<file path="src/rtl/ps2_move_decoder.sv">
`timescale 1ns/1ps
// ps2_move_decoder: PS/2 receiver and scancode decoder producing one-cycle move/enter pulses.
module ps2_move_decoder #(
    parameter int TIMEOUT_CYCLES = 50000
) (
    input  logic       clk,
    input  logic       resetn,
    input  logic       ps2_clk,
    input  logic       ps2_dat,
    output logic       enterEn,
    output logic       moveUpEn,
    output logic       moveDownEn,
    output logic       moveLeftEn,
    output logic       moveRightEn,
    output logic       frame_err,
    output logic [7:0] last_code
);
    localparam int TW = $clog2(TIMEOUT_CYCLES + 1);
    typedef enum logic [1:0] {IDLE, DATA, PARITY, STOP} state_t;
    state_t        state;
    logic [1:0]    clk_sync, dat_sync;
    logic          clk_prev, fall, dat;
    logic [2:0]    bit_cnt;
    logic [7:0]    shift;
    logic          par;
    logic [TW-1:0] tcnt;
    logic          byte_valid;
    logic          ext, brk, hit;
    logic [2:0]    key;
    logic [4:0]    held, en;
    assign fall = clk_prev & ~clk_sync[1];
    assign dat  = dat_sync[1];
    assign {moveRightEn, moveLeftEn, moveDownEn, moveUpEn, enterEn} = en;
    // Preset to idle-high so reset release never looks like a falling edge
    always_ff @(posedge clk or negedge resetn) begin
        if (!resetn) begin
            clk_sync <= 2'b11;
            dat_sync <= 2'b11;
            clk_prev <= 1'b1;
        end else begin
            clk_sync <= {clk_sync[0], ps2_clk};
            dat_sync <= {dat_sync[0], ps2_dat};
            clk_prev <= clk_sync[1];
        end
    end
    always_ff @(posedge clk or negedge resetn) begin
        if (!resetn) begin
            state      <= IDLE;
            bit_cnt    <= 3'd0;
            shift      <= 8'd0;
            par        <= 1'b0;
            tcnt       <= '0;
            byte_valid <= 1'b0;
            frame_err  <= 1'b0;
            last_code  <= 8'd0;
        end else begin
            byte_valid <= 1'b0;
            frame_err  <= 1'b0;
            tcnt       <= (fall || state == IDLE) ? '0 : tcnt + 1'b1;
            if (fall) begin
                case (state)
                    IDLE: if (!dat) begin
                        state   <= DATA;
                        bit_cnt <= 3'd0;
                    end
                    DATA: begin
                        shift   <= {dat, shift[7:1]};
                        bit_cnt <= bit_cnt + 3'd1;
                        if (bit_cnt == 3'd7) state <= PARITY;
                    end
                    PARITY: begin
                        par   <= dat;
                        state <= STOP;
                    end
                    STOP: begin
                        state <= IDLE;
                        if ((^shift ^ par) && dat) begin
                            byte_valid <= 1'b1;
                            last_code  <= shift;
                        end else begin
                            frame_err <= 1'b1;
                        end
                    end
                    default: state <= IDLE;
                endcase
            end else if (state != IDLE && tcnt == TW'(TIMEOUT_CYCLES - 1)) begin
                state     <= IDLE;
                frame_err <= 1'b1;
            end
        end
    end
    // Key index: 0 enter, 1 up, 2 down, 3 left, 4 right
    always_comb begin
        hit = 1'b1;
        key = 3'd0;
        if (last_code == 8'h5A) key = 3'd0;
        else if (ext ? last_code == 8'h75 : last_code == 8'h1D) key = 3'd1;
        else if (ext ? last_code == 8'h72 : last_code == 8'h1B) key = 3'd2;
        else if (ext ? last_code == 8'h6B : last_code == 8'h1C) key = 3'd3;
        else if (ext ? last_code == 8'h74 : last_code == 8'h23) key = 3'd4;
        else hit = 1'b0;
    end
    always_ff @(posedge clk or negedge resetn) begin
        if (!resetn) begin
            ext  <= 1'b0;
            brk  <= 1'b0;
            held <= 5'd0;
            en   <= 5'd0;
        end else begin
            en <= 5'd0;
            if (frame_err) begin
                ext <= 1'b0;
                brk <= 1'b0;
            end else if (byte_valid) begin
                if (last_code == 8'hE0) ext <= 1'b1;
                else if (last_code == 8'hF0) brk <= 1'b1;
                else begin
                    ext <= 1'b0;
                    brk <= 1'b0;
                    if (hit) begin
                        held[key] <= !brk;
                        if (!brk && !held[key]) en[key] <= 1'b1;
                    end
                end
            end
        end
    end
endmodule

</file>
<file path="config.mk">
export PLATFORM = asap7
export DESIGN_NAME = ps2_move_decoder
export DESIGN_NICKNAME = d
export VERILOG_FILES = /design/src/rtl/ps2_move_decoder.sv
export SDC_FILE = /design/constraint.sdc
export NUM_CORES = 1
export LEC_CHECK = 0
export BUFFER_PORTS_ARGS = -buffer_cell BUFx2_ASAP7_75t_R
export CAP_MARGIN = 20
export CORE_ASPECT_RATIO = 0.8
export CORE_UTILIZATION = 65
export CORNER = BC
export CTS_CLUSTER_SIZE = 12
export DETAILED_ROUTE_END_ITERATION = 6
export GPL_TIMING_DRIVEN = 0
export HOLD_SLACK_MARGIN = 10.0
export PLACE_DENSITY = 0.86
export SLEW_MARGIN = 20
export SYNTH_ARGS = -nofsm -noshare
export SYNTH_HDL_FRONTEND = slang
export SYNTH_SLANG_ARGS = --single-unit
</file>
<file path="constraint.sdc">
# times in ps, capacitances in fF
create_clock -name clk -period 606 [get_ports clk]
set_input_delay 90.9 -clock clk [delete_from_list [all_inputs] [get_ports clk]]
set_output_delay 90.9 -clock clk [all_outputs]
set_load 1 [all_outputs]
</file>
Yosys cells after proc, flatten, opt, wreduce, memory -nomap -nowiden:

Index checks and enable logic that the tools add are counted.

* flip-flop bits (word level): 57
* input bits: 4
* output and inout bits: 14
* logic and storage cells: 115

* add/subtract/negate cells: 2
* $lt $le $gt $ge: 2
* equal/unequal tests: 21
* mux-type cells: 48
* bitwise operators: 6
* reduce and logical (&&, ||, !) cells: 21

Operators with widths (count)
* $eq 8x7->1 const B: 5
* $mux 5: 6
* $mux 1: 26
* $eq 8x5->1 const B: 3
* $mux 3: 6
* $add 16x1->16 const B: 1
* $eq 16x16->1 const B: 1
* $eq 8x8->1 const B: 2
* $mux 16: 1
* $ne 3x3->1 const B: 3
* $reduce_and 3->1: 3
* $eq 8x6->1 const B: 1
* $mux 2: 4
* $pmux 2 s4: 1
* $reduce_and 2->1: 4
* $reduce_bool 2->1: 4
* $reduce_xor 8->1: 1
* $pmux 3 s2: 1
* $bwmux 5: 1
* $reduce_and 5->1: 1
* $eq 2x2->1 const B: 2
* $logic_and 1x1->1: 4
* $lt 3x4->1 const B: 1
* $ne 2x2->1 const B: 2
* other kinds (12): 16

Logic depth before layout (Yosys ltp):

Gate-level depths: netlist of the first run.

* depth in word-level cells: 17
* depth in mapped cells: 7
* depth with buffers taken out: 6

Least setup slack after synthesis of the first run:

OpenSTA, ideal clock, no wires.

* path kind: register to register
* start: register last_code[5]
* end: register held[2]
* setup time: 15.0 ps
* arrival: 208.0 ps
* required time: 591.0 ps
* slack: 383.0 ps
* cell stages (with the launch flop): 7
* buffers on the path: 0
* period minus slack after synthesis: 223.0 ps
* cell sequence: DFFASRHQNx1 > INVx2 > AND4x2 > AOI211x1 > OA211x2 > AND2x4 > AOI21x1

* longest elaborated chain between the ends: 12
* elaborated cells between the ends (all ways): 34
* classes of those cells: 2 x order compare; 11 x eq/ne; 17 x mux; 2 x bitwise; 2 x reduce/logical

Ends and longest elaborated chain
* start: declaration: line 16 `output logic [7:0] last_code`
* start signal: assignment: line 79 `last_code <= shift;`
* $eq 8x6->1 / $eq 8x7->1 (equally long branches): line 100 `else if (ext ? last_code == 8'h74 : last_code == 8'h23) key = 3'd4;`
* $mux 1: line 100
* $mux 3: line 100
* $mux 3: line 99 `else if (ext ? last_code == 8'h6B : last_code == 8'h1C) key = 3'd3;`
* $mux 3: line 98 `else if (ext ? last_code == 8'h72 : last_code == 8'h1B) key = 3'd2;`
* $mux 3: line 97 `else if (ext ? last_code == 8'h75 : last_code == 8'h1D) key = 3'd1;`
* $mux 3: line 96 `if (last_code == 8'h5A) key = 3'd0;`
* $lt 3x4->1 (not written as such) / $ge 3x1->1 (equally long branches): line 121 `held[key] <= !brk;`
* $logic_and 1x1->1 (not written as such): line 121
* $mux 1 (not written as such): line 121
* $demux 1 s3: line 121
* $bwmux 5: line 121
* end signal: indexed assignment: line 121
* end: declaration: line 30 `logic [4:0] held, en;`

Parallel ways exist; a longest one is shown, timed or not.
A chain may end at the register's enable or synchronous reset.

Worst setup path after layout of the first run:

Same ends and word-level chain as after synthesis.

==> results.sh, run 1 <==
export IMPL_rrSetupSlack_ps=363
export IMPL_hp_class="flip-flop to flip-flop"
export IMPL_grt_pass1_vias=2500
export IMPL_setup_worst_path_end_class="flip-flop"
export IMPL_io_pins=18
export IMPL_rsz0062_at_grt="no"
export IMPL_crit_chain="INVx2, AND4x2, AOI211x1, OA211x2, AND2x4, AOI21x1"
export IMPL_die_w_um=11.1
export IMPL_critical_path_max_stage_delay_ps=62
export IMPL_synth_area_leader_cell="DFFASRHQNx1"
export IMPL_synthToLayoutAreaGrowth_pct=15.9
export IMPL_synth_top_area_share_pct=50.0
export IMPL_first_pass_iters=4
export IMPL_worst_ep_required_time_ps=637
export IMPL_drive_gt1_share_pct=26.5
export IMPL_grt_overflow_total=0
export IMPL_path_buf_inv=1
export IMPL_fmax_mhz=4110
export IMPL_cts_htree_levels=3
export IMPL_clk_latency_ps=45
export IMPL_synthCells=284
export IMPL_period_minus_slack_ps=243
export IMPL_critPathArrivalTime_ps=275
export IMPL_clk_pin_slew_worst_paths_ps=23
export IMPL_fin_tns_setup_ps=0
export IMPL_drcViolationCount=0
export IMPL_slew_violations=0
export IMPL_hold_end="dat_sync[1]"
export IMPL_vdd_drop_max_uv=3500
export IMPL_r2r_end="held[2]"
export IMPL_cts_tree="done"
export IMPL_drtIter0Drc=128
export IMPL_synth_common_cells="DFFASRHQNx1, INVx1, NAND2x1, AND3x1, AOI21x1"
export IMPL_nFillCells=332
export IMPL_routabilityCongestion=0.540
export IMPL_worstHoldStart="dat_sync[0]"
export IMPL_yosys_top_cells_area="DFFASRHQNx1, NAND2x1, AOI21x1"
export IMPL_drtAntennaViolNets=0
export IMPL_row_count=26
export IMPL_antenna_cells=0
export IMPL_wirelength_um=674
export IMPL_cts_root_buf="BUFx2"
export IMPL_grt_pass1_wl_um=1140
export IMPL_grt_usage_pct=8.47
export IMPL_cts_resized=0
export IMPL_hold_depth=1
export IMPL_cts_hold_fix_buffers=0
export IMPL_run_status="complete, no violations"
export IMPL_dp_cells=409
export IMPL_crit_type="flip-flop to flip-flop"
export IMPL_vias=2889
export IMPL_crit_family="compound AO/OA/AOI/OAI gates"
export IMPL_ys_types=36
export IMPL_synth_seq_cells=57
export IMPL_r2r_start="last_code[5]"
export IMPL_skew_ps=3.87
export IMPL_hold_viol=0
export IMPL_synth_main_ff_cell="DFFASRHQNx1"
export IMPL_final_setup_viol_count=0
export IMPL_yosysSeqAreaShare_pct=50.0
export IMPL_cts_sinks=57
export IMPL_total_leakage_power_uw=0.0236
export IMPL_core_um2=63.7
export IMPL_initial_core_util_pct=67.8
export IMPL_final_instance_count_excl_fill=425
export IMPL_io_buffer_count=17
export IMPL_viasPerCell=6.80
export IMPL_synth_most_common_cell="DFFASRHQNx1"
export IMPL_synthesis_area_um2=43.2
export IMPL_slew_headroom_pct=36.9
export IMPL_dieArea_um2=103
export IMPL_reg2reg_depth=6
export IMPL_synthArstFlopShare_pct=100
export IMPL_period_share_pct=40.1
export IMPL_worstMarginPinSlew_ps=202
export IMPL_synth_area_per_cell_um2=0.152
export IMPL_slowest_stage="DFFASRHQNx1"
export IMPL_power_density_nw_per_um2=7830
export IMPL_startpoint_type="flip-flop"
export IMPL_wl_per_cell_um=1.59
export IMPL_dp_hpwl_um=502
export IMPL_cts_buffer_depth=2
export IMPL_cts_setup_buffers=0
export IMPL_die_h_um=9.29
export IMPL_cap_viol_max_count=0
export IMPL_yosysWarnings=1
export IMPL_grt_max_degree=58
export IMPL_worstPathMaxFanout=8
export IMPL_cts_buffers_inserted=9
export IMPL_nNetsFinal=372
## stage by stage
step / util, % / instance area, um^2 / total power, uW / hold WS, ps / setup WS (ps)
after floorplan: - / 45.6 / 268 / 30.8 / 383
after global placement: 76.0 / 48.4 / 280 / 31.0 / 370
after detailed placement: 76.0 / 48.4 / 282 / 32.2 / 369
after CTS: 78.6 / 50.1 / 392 / 32.2 / 364
after global routing: 78.6 / 50.1 / 404 / 32.3 / 358
final: 78.6 / 50.1 / 392 / 31.7 / 363
## final cells by class
class	instances	area (um^2)	share of cell area, %
Buffer	11	0.919	1.84
Clock buffer	13	1.43	2.85
Clock inverter	3	0.233	0.466
Inverter	33	1.59	3.18
Multi-Input combinational cell	182	19.0	38.0
Sequential cell	57	21.6	43.2
Tap cell	52	1.52	3.03
Tie cell	57	2.49	4.98
Timing Repair Buffer	17	1.24	2.48
## report_power, final
group          total, uW  switching (uW)  internal, uW  leakage [uW]
Combinational        145            76.2          69.1        0.0163
Clock                110            52.8          57.6       0.00128
Sequential           136            22.4           113       0.00598
## routing by layer
layer / wire [um] / vias up / part of all wire [%] / track usage, %
M1: - / 1083 / - / -
M7: 0 / - / 0 / 0
M4: 81 / 10 / 12 / 3.74
M5: 8 / 0 / 1.2 / 1.66
M2: 244 / 1601 / 36 / 20.5
M6: 0 / 0 / 0 / 0
M3: 339 / 195 / 50 / 15.9
## registers in the layout, summed over array words and instances (netlist names), 2 cells and up
register	cells
tcnt	16
last_code	8
shift	8
en	5
held	5
bit_cnt	3
clk_sync	2
dat_sync	2
state	2
## worst max path at each step
stage | cells past startpoint | endpoint | from | slack [ps]
finish | 6 | held[2] | last_code[5] | 363
global route | 6 | held[2] | last_code[5] | 358
CTS | 6 | held[2] | last_code[5] | 364
detailed placement | 6 | held[2] | last_code[5] | 369
global placement | 6 | held[2] | last_code[5] | 370
floorplan | 6 | held[2] | last_code[5] | 383
## layout by cell type, fill, tap and decap left out, types with 2 or more instances in the layout
cell type and count:
AND2x2 16, AND3x1 20, AND4x1 13, AND5x1 2, AO21x1 10, AOI21x1 19
BUFx12 3, BUFx2 34, BUFx3 3, DFFASRHQNx1 57, INVx1 27, INVx2 5
INVx3 2, NAND2x1 27, NOR2x1 7, OA211x2 3, OA21x2 11, OAI21x1 4
OR2x2 6, OR3x1 8, OR4x1 7, OR5x1 8, TIEHIx1 57, XNOR2x1 3
XNOR2x2 6, XOR2x2 2
## kinds of logic after synthesis
family	after synthesis	synth area share [%]
AOI/OAI and AO/OA	52	13.5
and+or+nand+nor	119	26.3
xor gates and xnor gates	11	4.19
DFF	57	50.0
other	1	0.101
buffers and inverters	44	5.81
Power figures use the tool's default switching activity.
==> run 2: changes to the inputs <==
--- a/config.mk
+++ b/config.mk
@@ -5,16 +5,17 @@
 export SDC_FILE = /design/constraint.sdc
 export NUM_CORES = 1
 export LEC_CHECK = 0
+export ABC_AREA = 1
 export BUFFER_PORTS_ARGS = -buffer_cell BUFx2_ASAP7_75t_R
 export CAP_MARGIN = 20
 export CORE_ASPECT_RATIO = 0.8
-export CORE_UTILIZATION = 65
+export CORE_UTILIZATION = 55
 export CORNER = BC
 export CTS_CLUSTER_SIZE = 12
 export DETAILED_ROUTE_END_ITERATION = 6
 export GPL_TIMING_DRIVEN = 0
 export HOLD_SLACK_MARGIN = 10.0
-export PLACE_DENSITY = 0.86
+export PLACE_DENSITY = 0.78
 export SLEW_MARGIN = 20
 export SYNTH_ARGS = -nofsm -noshare
 export SYNTH_HDL_FRONTEND = slang
==> constraint.sdc (replaced) <==
# times in ps, capacitances in fF
create_clock -name clk -period 210 [get_ports clk]
set_input_delay 31.5 -clock clk [delete_from_list [all_inputs] [get_ports clk]]
set_output_delay 31.5 -clock clk [all_outputs]
set_load 1 [all_outputs]
==> results.sh, run 2 <==
export IMPL_row_count=30
export IMPL_clk_latency_ps=46
export IMPL_synth_area_per_cell_um2=0.141
export IMPL_largest_reg_flops=16
export IMPL_worstMarginPinSlew_ps=194
export IMPL_hold_slack_ps=18.0
export IMPL_io_pins=18
export IMPL_grt_util_m3_pct=15.3
export IMPL_synthArstFlopShare_pct=100
export IMPL_cts_buffers_inserted=9
export IMPL_total_leakage_power_uw=0.0304
export IMPL_slew_violations=0
export IMPL_hold_viol=0
export IMPL_cts_buffer_depth=2
export IMPL_wl_per_cell_um=1.35
export IMPL_grt_overflow_total=0
export IMPL_wirelength_um=699
export IMPL_slowest_stage="DFFASRHQNx1"
export IMPL_fmax_mhz=4500
export IMPL_nNetsFinal=456
export IMPL_synthCells=333
export IMPL_setup_worst_path_end="en[1]"
export IMPL_comb_power_share_pct=55.6
export IMPL_routabilityCongestion=0.546
export IMPL_synth_common_cells="INVx1, DFFASRHQNx1, NAND2x1, NOR2x1, OAI21x1"
export IMPL_power_share_clock_pct=15.5
export IMPL_startpoint_type="flip-flop"
export IMPL_first_pass_iters=2
export IMPL_routed_wl_m3_um=370
export IMPL_crit_path_start="ext"
export IMPL_synth_compound_area_share_pct=12.8
export IMPL_run_status="finished with violations"
export IMPL_synth_comb_area_leader="simple AND/OR/NAND/NOR gates"
export IMPL_rrSetupSlack_ps=-12
export IMPL_r2r_start="ext"
export IMPL_grt_pass1_wl_um=1230
export IMPL_drtIter0Drc=39
export IMPL_grtUsagem2_pct=15.9
export IMPL_synth_seq_cells=57
export IMPL_synthAdderAreaFrac_pct=0
export IMPL_yosysWarnings=1
export IMPL_period_share_pct=106
export IMPL_final_setup_viol_count=9
export IMPL_drcViolationCount=0
export IMPL_hp_class="primary input to flip-flop"
export IMPL_die_h_um=10.3
export IMPL_dp_hpwl_um=491
export IMPL_synth_top_area_share_pct=46.0
export IMPL_final_cell_mix="DFFASRHQNx1, TIEHIx1, INVx1, NAND2x1, BUFx2"
export IMPL_crit_type="flip-flop to flip-flop"
export IMPL_crit_family="simple AND/OR/NAND/NOR gates"
export IMPL_path_depth=11
export IMPL_ys_types=26
export IMPL_initial_core_util_pct=56.5
export IMPL_cts_sinks=57
export IMPL_worstPathMaxFanout=8
export IMPL_yosys_top_cells_area="DFFASRHQNx1, NAND2x1, NOR2x1"
export IMPL_p_total_uw=1720
export IMPL_worst_ep_required_time_ps=242
export IMPL_synthesis_area_um2=47.0
export IMPL_cts_root_buf="BUFx2"
export IMPL_largestRegisters="tcnt x16, last_code x8, shift x8"
export IMPL_dieArea_um2=127
export IMPL_io_buffer_count=17
export IMPL_seq_area_um2=21.6
export IMPL_synth_xor_area_share_pct=5.15
export IMPL_critical_path_max_stage_delay_ps=45
export IMPL_synth_area_leader_cell="DFFASRHQNx1"
export IMPL_regMostFlops="tcnt"
export IMPL_yosysSeqAreaShare_pct=46.0
export IMPL_drive_gt1_share_pct=28.7
export IMPL_cts_tree="done"
export IMPL_cap_viol_max_count=0
export IMPL_cp_common_cell="NOR2x1"
export IMPL_rsz0062_at_grt="yes"
export IMPL_p_int_uw=995
export IMPL_vias=2988
export IMPL_antenna_cells=0
export IMPL_skew_ps=4.57
export IMPL_grt_pass1_vias=2832
export IMPL_grt_usage_pct=7.29
export IMPL_synth_most_common_cell="INVx1"
export IMPL_period_minus_slack_ps=222
export IMPL_die_w_um=12.3
export IMPL_fin_tns_setup_ps=-80.9
export IMPL_p_sw_share_pct=42.0
export IMPL_nFillCells=426
export IMPL_critPathArrivalTime_ps=254
export IMPL_hold_depth=4
export IMPL_worstHoldStart="ps2_clk"
export IMPL_synth_main_ff_cell="DFFASRHQNx1"
export IMPL_clk_pin_slew_worst_paths_ps=24
export IMPL_power_density_nw_per_um2=29700
export IMPL_cts_htree_levels=3
export IMPL_setup_worst_path_end_class="flip-flop"
export IMPL_drtAntennaViolNets=0
export IMPL_multi_input_area_um2=22.9
export IMPL_crit_chain="BUFx6f, XOR2x2, NOR2x1, NAND2x2, BUFx6f, OAI21x1, NOR2x1, AOI21x1, NAND2x1, BUFx3, NOR2x1"
export IMPL_synth_simple_area_share_pct=29.2
export IMPL_wl_m2_um=263
export IMPL_vdd_drop_max_uv=12400
export IMPL_r2r_end="en[1]"
export IMPL_m4_usage_pct=2.79
export IMPL_slew_headroom_pct=39.4
export IMPL_viasPerCell=5.78
export IMPL_seq_power_share_pct=28.8
export IMPL_reg2reg_depth=11
export IMPL_violations="setup timing"
export IMPL_synthToLayoutAreaGrowth_pct=22.9
export IMPL_grt_max_degree=58
export IMPL_wl_m4_um=53
export IMPL_final_util_pct=69.5
export IMPL_p_switching_uw=720
export IMPL_fin_ws_ps=-12.1
export IMPL_path_buf_inv=3
export IMPL_core_um2=83.1
export IMPL_top_usage_layer="M2"
-- run 2: changes by cell type after synthesis, moves of 8 or more --
cell | before | now
OR3x1 | 8 | 0
AND2x2 | 16 | 7
NOR2x1 | 7 | 36
XOR2x2 | 2 | 11
INVx1 | 27 | 58
NAND2x1 | 27 | 52
OAI21x1 | 4 | 18
NAND3x1 | 1 | 10
AOI21x1 | 19 | 11
OR5x1 | 8 | 0
AND4x1 | 13 | 4
-- run 2: what timing repair did --
item | in CTS | in global routing
resized for setup | 3 | 4
endpoints found under the setup margin | 25 | 18
pin swaps | 19 | 14
hold buffers | 6 | 0
endpoints found under the hold margin | 2 | 0
setup buffers | 25 | 4
-- run 2: power groups by stage --
stage | combinational [uW] | sequential, uW | clock (uW)
2_1_floorplan | 741 | 521 | 0
3_3_place_gp | 805 | 532 | 0
3_5_place_dp | 814 | 534 | 0
4_1_cts | 918 | 495 | 270
5_1_grt | 995 | 501 | 284
6_report | 954 | 494 | 267
-- run 2: final cells by class --
class	instances	area share, %
Buffer	7	1.14
Clock buffer	10	1.44
Clock inverter	6	0.884
Inverter	58	4.45
Multi-Input combinational cell	210	39.7
Sequential cell	57	37.4
Tap cell	60	3.03
Tie cell	57	4.32
Timing Repair Buffer	52	7.60
-- run 2: per-layer routing --
layer / part of all wire (%) / vias up
M4: 7.6 / 15
M5: 1.7 / 0
M7: 0 / -
M3: 53 / 111
M1: - / 1217
M2: 38 / 1645
M6: 0 / 0
-- run 2: cell families after synthesis --
logic type | Yosys count
buffers and inverters | 65
xor gates and xnor gates | 15
and+or+nand+nor | 140
DFF | 57
AOI/OAI and AO/OA | 55
other | 1
-- run 2: worst min-delay path by stage --
stage,end,slack (ps)
final,clk_sync[0],18
after detailed placement,dat_sync[1],32
after global placement,dat_sync[1],31
after floorplan,clk_prev,6
after global routing,dat_sync[0],15
after CTS,clk_sync[0],16
-- run 2: metrics by stage --
| stage | setup WS [ps] | cell area, um^2 | std cells |
|---|---|---|---|
| 2_1_floorplan | -9.38 | 49.8 | 389 |
| 3_3_place_gp | -17.8 | 52.8 | 466 |
| 3_5_place_dp | -19.7 | 52.8 | 466 |
| 4_1_cts | -12.5 | 57.1 | 513 |
| 5_1_grt | -19.7 | 57.7 | 517 |
| 6_report | -12.1 | 57.7 | 517 |
-- run 2: tightest hold or removal path, delay by kind of cell --
kind,cells,cell delay [ps]
buf+inv,4,46
==> run 3: changes to the inputs <==
--- a/config.mk
+++ b/config.mk
@@ -6,13 +6,13 @@
 export NUM_CORES = 1
 export LEC_CHECK = 0
 export ABC_AREA = 1
-export BUFFER_PORTS_ARGS = -buffer_cell BUFx2_ASAP7_75t_R
 export CAP_MARGIN = 20
 export CORE_ASPECT_RATIO = 0.8
-export CORE_UTILIZATION = 55
+export CORE_UTILIZATION = 57
 export CORNER = BC
 export CTS_CLUSTER_SIZE = 12
 export DETAILED_ROUTE_END_ITERATION = 6
+export DONT_BUFFER_PORTS = 1
 export GPL_TIMING_DRIVEN = 0
 export HOLD_SLACK_MARGIN = 10.0
 export PLACE_DENSITY = 0.78
==> results.sh, run 3 (synthesis gave the netlist of run 2 again) <==
export IMPL_run_status="finished with violations"
export IMPL_violations="setup timing"
export IMPL_dp_hpwl_um=482
export IMPL_dp_cells=447
export IMPL_vdd_drop_max_uv=12700
export IMPL_io_buffer_count=0
export IMPL_critical_path_max_stage_delay_ps=45
export IMPL_worstMarginPinSlew_ps=196
export IMPL_crit_chain="BUFx6f, XOR2x2, NOR2x1, NAND2x2, NOR2x2, NOR2x2, BUFx3, AOI21x1, AOI21x1, NAND2x2, NOR2x1"
export IMPL_clk_latency_ps=46
export IMPL_crit_family="simple AND/OR/NAND/NOR gates"
export IMPL_drive_gt1_share_pct=28.0
export IMPL_startpoint_type="flip-flop"
export IMPL_clk_pin_slew_worst_paths_ps=23
export IMPL_power_density_nw_per_um2=29400
export IMPL_r2r_start="ext"
export IMPL_final_cell_mix="DFFASRHQNx1, TIEHIx1, INVx1, NAND2x1, NOR2x1"
export IMPL_largestRegisters="tcnt x16, last_code x8, shift x8"
export IMPL_cts_tree="done"
export IMPL_final_area_um2=57.1
export IMPL_worst_ep_required_time_ps=241
export IMPL_row_count=29
export IMPL_cts_buffer_depth=2
export IMPL_cts_htree_levels=3
export IMPL_path_buf_inv=2
export IMPL_routed_wl_m3_um=372
export IMPL_cts_sinks=57
export IMPL_fin_ws_ps=-10.8
export IMPL_fmax_mhz=4530
export IMPL_total_leakage_power_uw=0.0299
export IMPL_critPathArrivalTime_ps=252
export IMPL_final_instance_count_excl_fill=504
export IMPL_grt_pass1_wl_um=1220
export IMPL_vias=2948
export IMPL_initial_core_util_pct=59.4
export IMPL_cts_buffers_inserted=9
export IMPL_cts_root_buf="BUFx2"
export IMPL_rsz0062_at_grt="yes"
export IMPL_antenna_cells=0
export IMPL_period_share_pct=105
export IMPL_slew_violations=0
export IMPL_grt_pass1_vias=2833
export IMPL_wl_m4_um=46
export IMPL_drtAntennaViolNets=0
export IMPL_grt_overflow_total=0
export IMPL_cap_viol_max_count=0
export IMPL_placedInstanceArea_um2=51.5
export IMPL_crit_path_start="ext"
export IMPL_grt_max_degree=58
export IMPL_slowest_stage="DFFASRHQNx1"
export IMPL_die_w_um=12.1
export IMPL_setup_worst_path_end_class="flip-flop"
export IMPL_drtIter0Drc=84
export IMPL_regMostFlops="tcnt"
export IMPL_slew_headroom_pct=38.8
export IMPL_grt_usage_pct=7.63
export IMPL_worstPathMaxFanout=8
export IMPL_hold_viol=0
export IMPL_largest_reg_flops=16
export IMPL_routabilityCongestion=0.529
export IMPL_hp_class="primary input to flip-flop"
export IMPL_die_h_um=10.1
export IMPL_dieArea_um2=123
export IMPL_final_setup_viol_count=10
export IMPL_core_um2=79.1
export IMPL_wl_m2_um=259
export IMPL_period_minus_slack_ps=221
export IMPL_viasPerCell=5.85
export IMPL_synthToLayoutAreaGrowth_pct=21.5
export IMPL_io_pins=18
export IMPL_wl_per_cell_um=1.38
export IMPL_final_util_pct=72.2
export IMPL_worstHoldStart="ps2_clk"
export IMPL_wirelength_um=694
export IMPL_first_pass_iters=3
export IMPL_crit_type="flip-flop to flip-flop"
export IMPL_skew_ps=4.42
export IMPL_nNetsFinal=445
export IMPL_drcViolationCount=0
[run 3: cell types whose count changed in the layout (fill, tap and decap cells not counted), sizes merged]
| cell | previous run | this run |
|---|---|---|
| BUF | 69 | 60 |
| INV | 64 | 62 |
[run 3: worst paths after layout]
check	end	slack, ps	cells after the start
worst min-delay path	clk_sync[0]	19	4
worst max register to register	en[0]	-11	11
max in group asynchronous	clk_prev	120	1
min in group asynchronous	shift[1]	19	1
worst min register to register	clk_sync[1]	31	1
worst max-delay path	en[0]	-11	11
[run 3: where the power goes]
| part | switching (uW) | internal (uW) |
|---|---|---|
| Sequential | 77.1 | 419 |
| Combinational | 466 | 448 |
| Clock | 157 | 112 |
| Total | 700 | 978 |
[run 3: stage by stage]
| step | hold slack, ps | power (uW) | TNS (ps) | worst slack, ps |
|---|---|---|---|---|
| floorplan | 5.71 | 1260 | -33.0 | -9.38 |
| detailed placement | 15.8 | 1310 | -255 | -19.3 |
| finish | 19.2 | 1680 | -87.1 | -10.8 |
| global route | 15.2 | 1740 | -150 | -15.7 |
| CTS | 16.7 | 1660 | -82.0 | -10.9 |
| global placement | 15.6 | 1310 | -204 | -18.0 |
[run 3: area by class of cell]
cell class,count,area [um^2]
multi-input cells,210,23.2
fillers,387,22.0
flip-flops and latches,57,21.6
repair buffers,41,3.56
inverters,58,2.58
tie cells,57,2.49
well taps,58,1.69
clock buffers,12,1.04
plain buffers,7,0.656
clock inverters,4,0.321
[run 3: what timing repair did]
item / in CTS / in global routing
setup buffers: 25 / 6
cloned: 0 / 1
pin swaps: 21 / 16
setup endpoints to repair: 26 / 18
hold buffers: 9 / 0
endpoints found under the hold margin: 59 / 0
resized for setup: 5 / 7
[run 3: tightest hold or removal path: cells and delay by family]
kind / cells / cell delay [ps]
buffers and inverters: 4 / 47
[run 3: routing by layer]
layer | global-route usage, % | part of all wire [%] | vias up
M2 | 16.2 | 37 | 1628
M3 | 16.2 | 54 | 103
M1 | - | - | 1194
M6 | 0 | 0 | 0
M4 | 2.59 | 6.6 | 23
M7 | 0 | 0 | -
M5 | 2.12 | 2.3 | 0
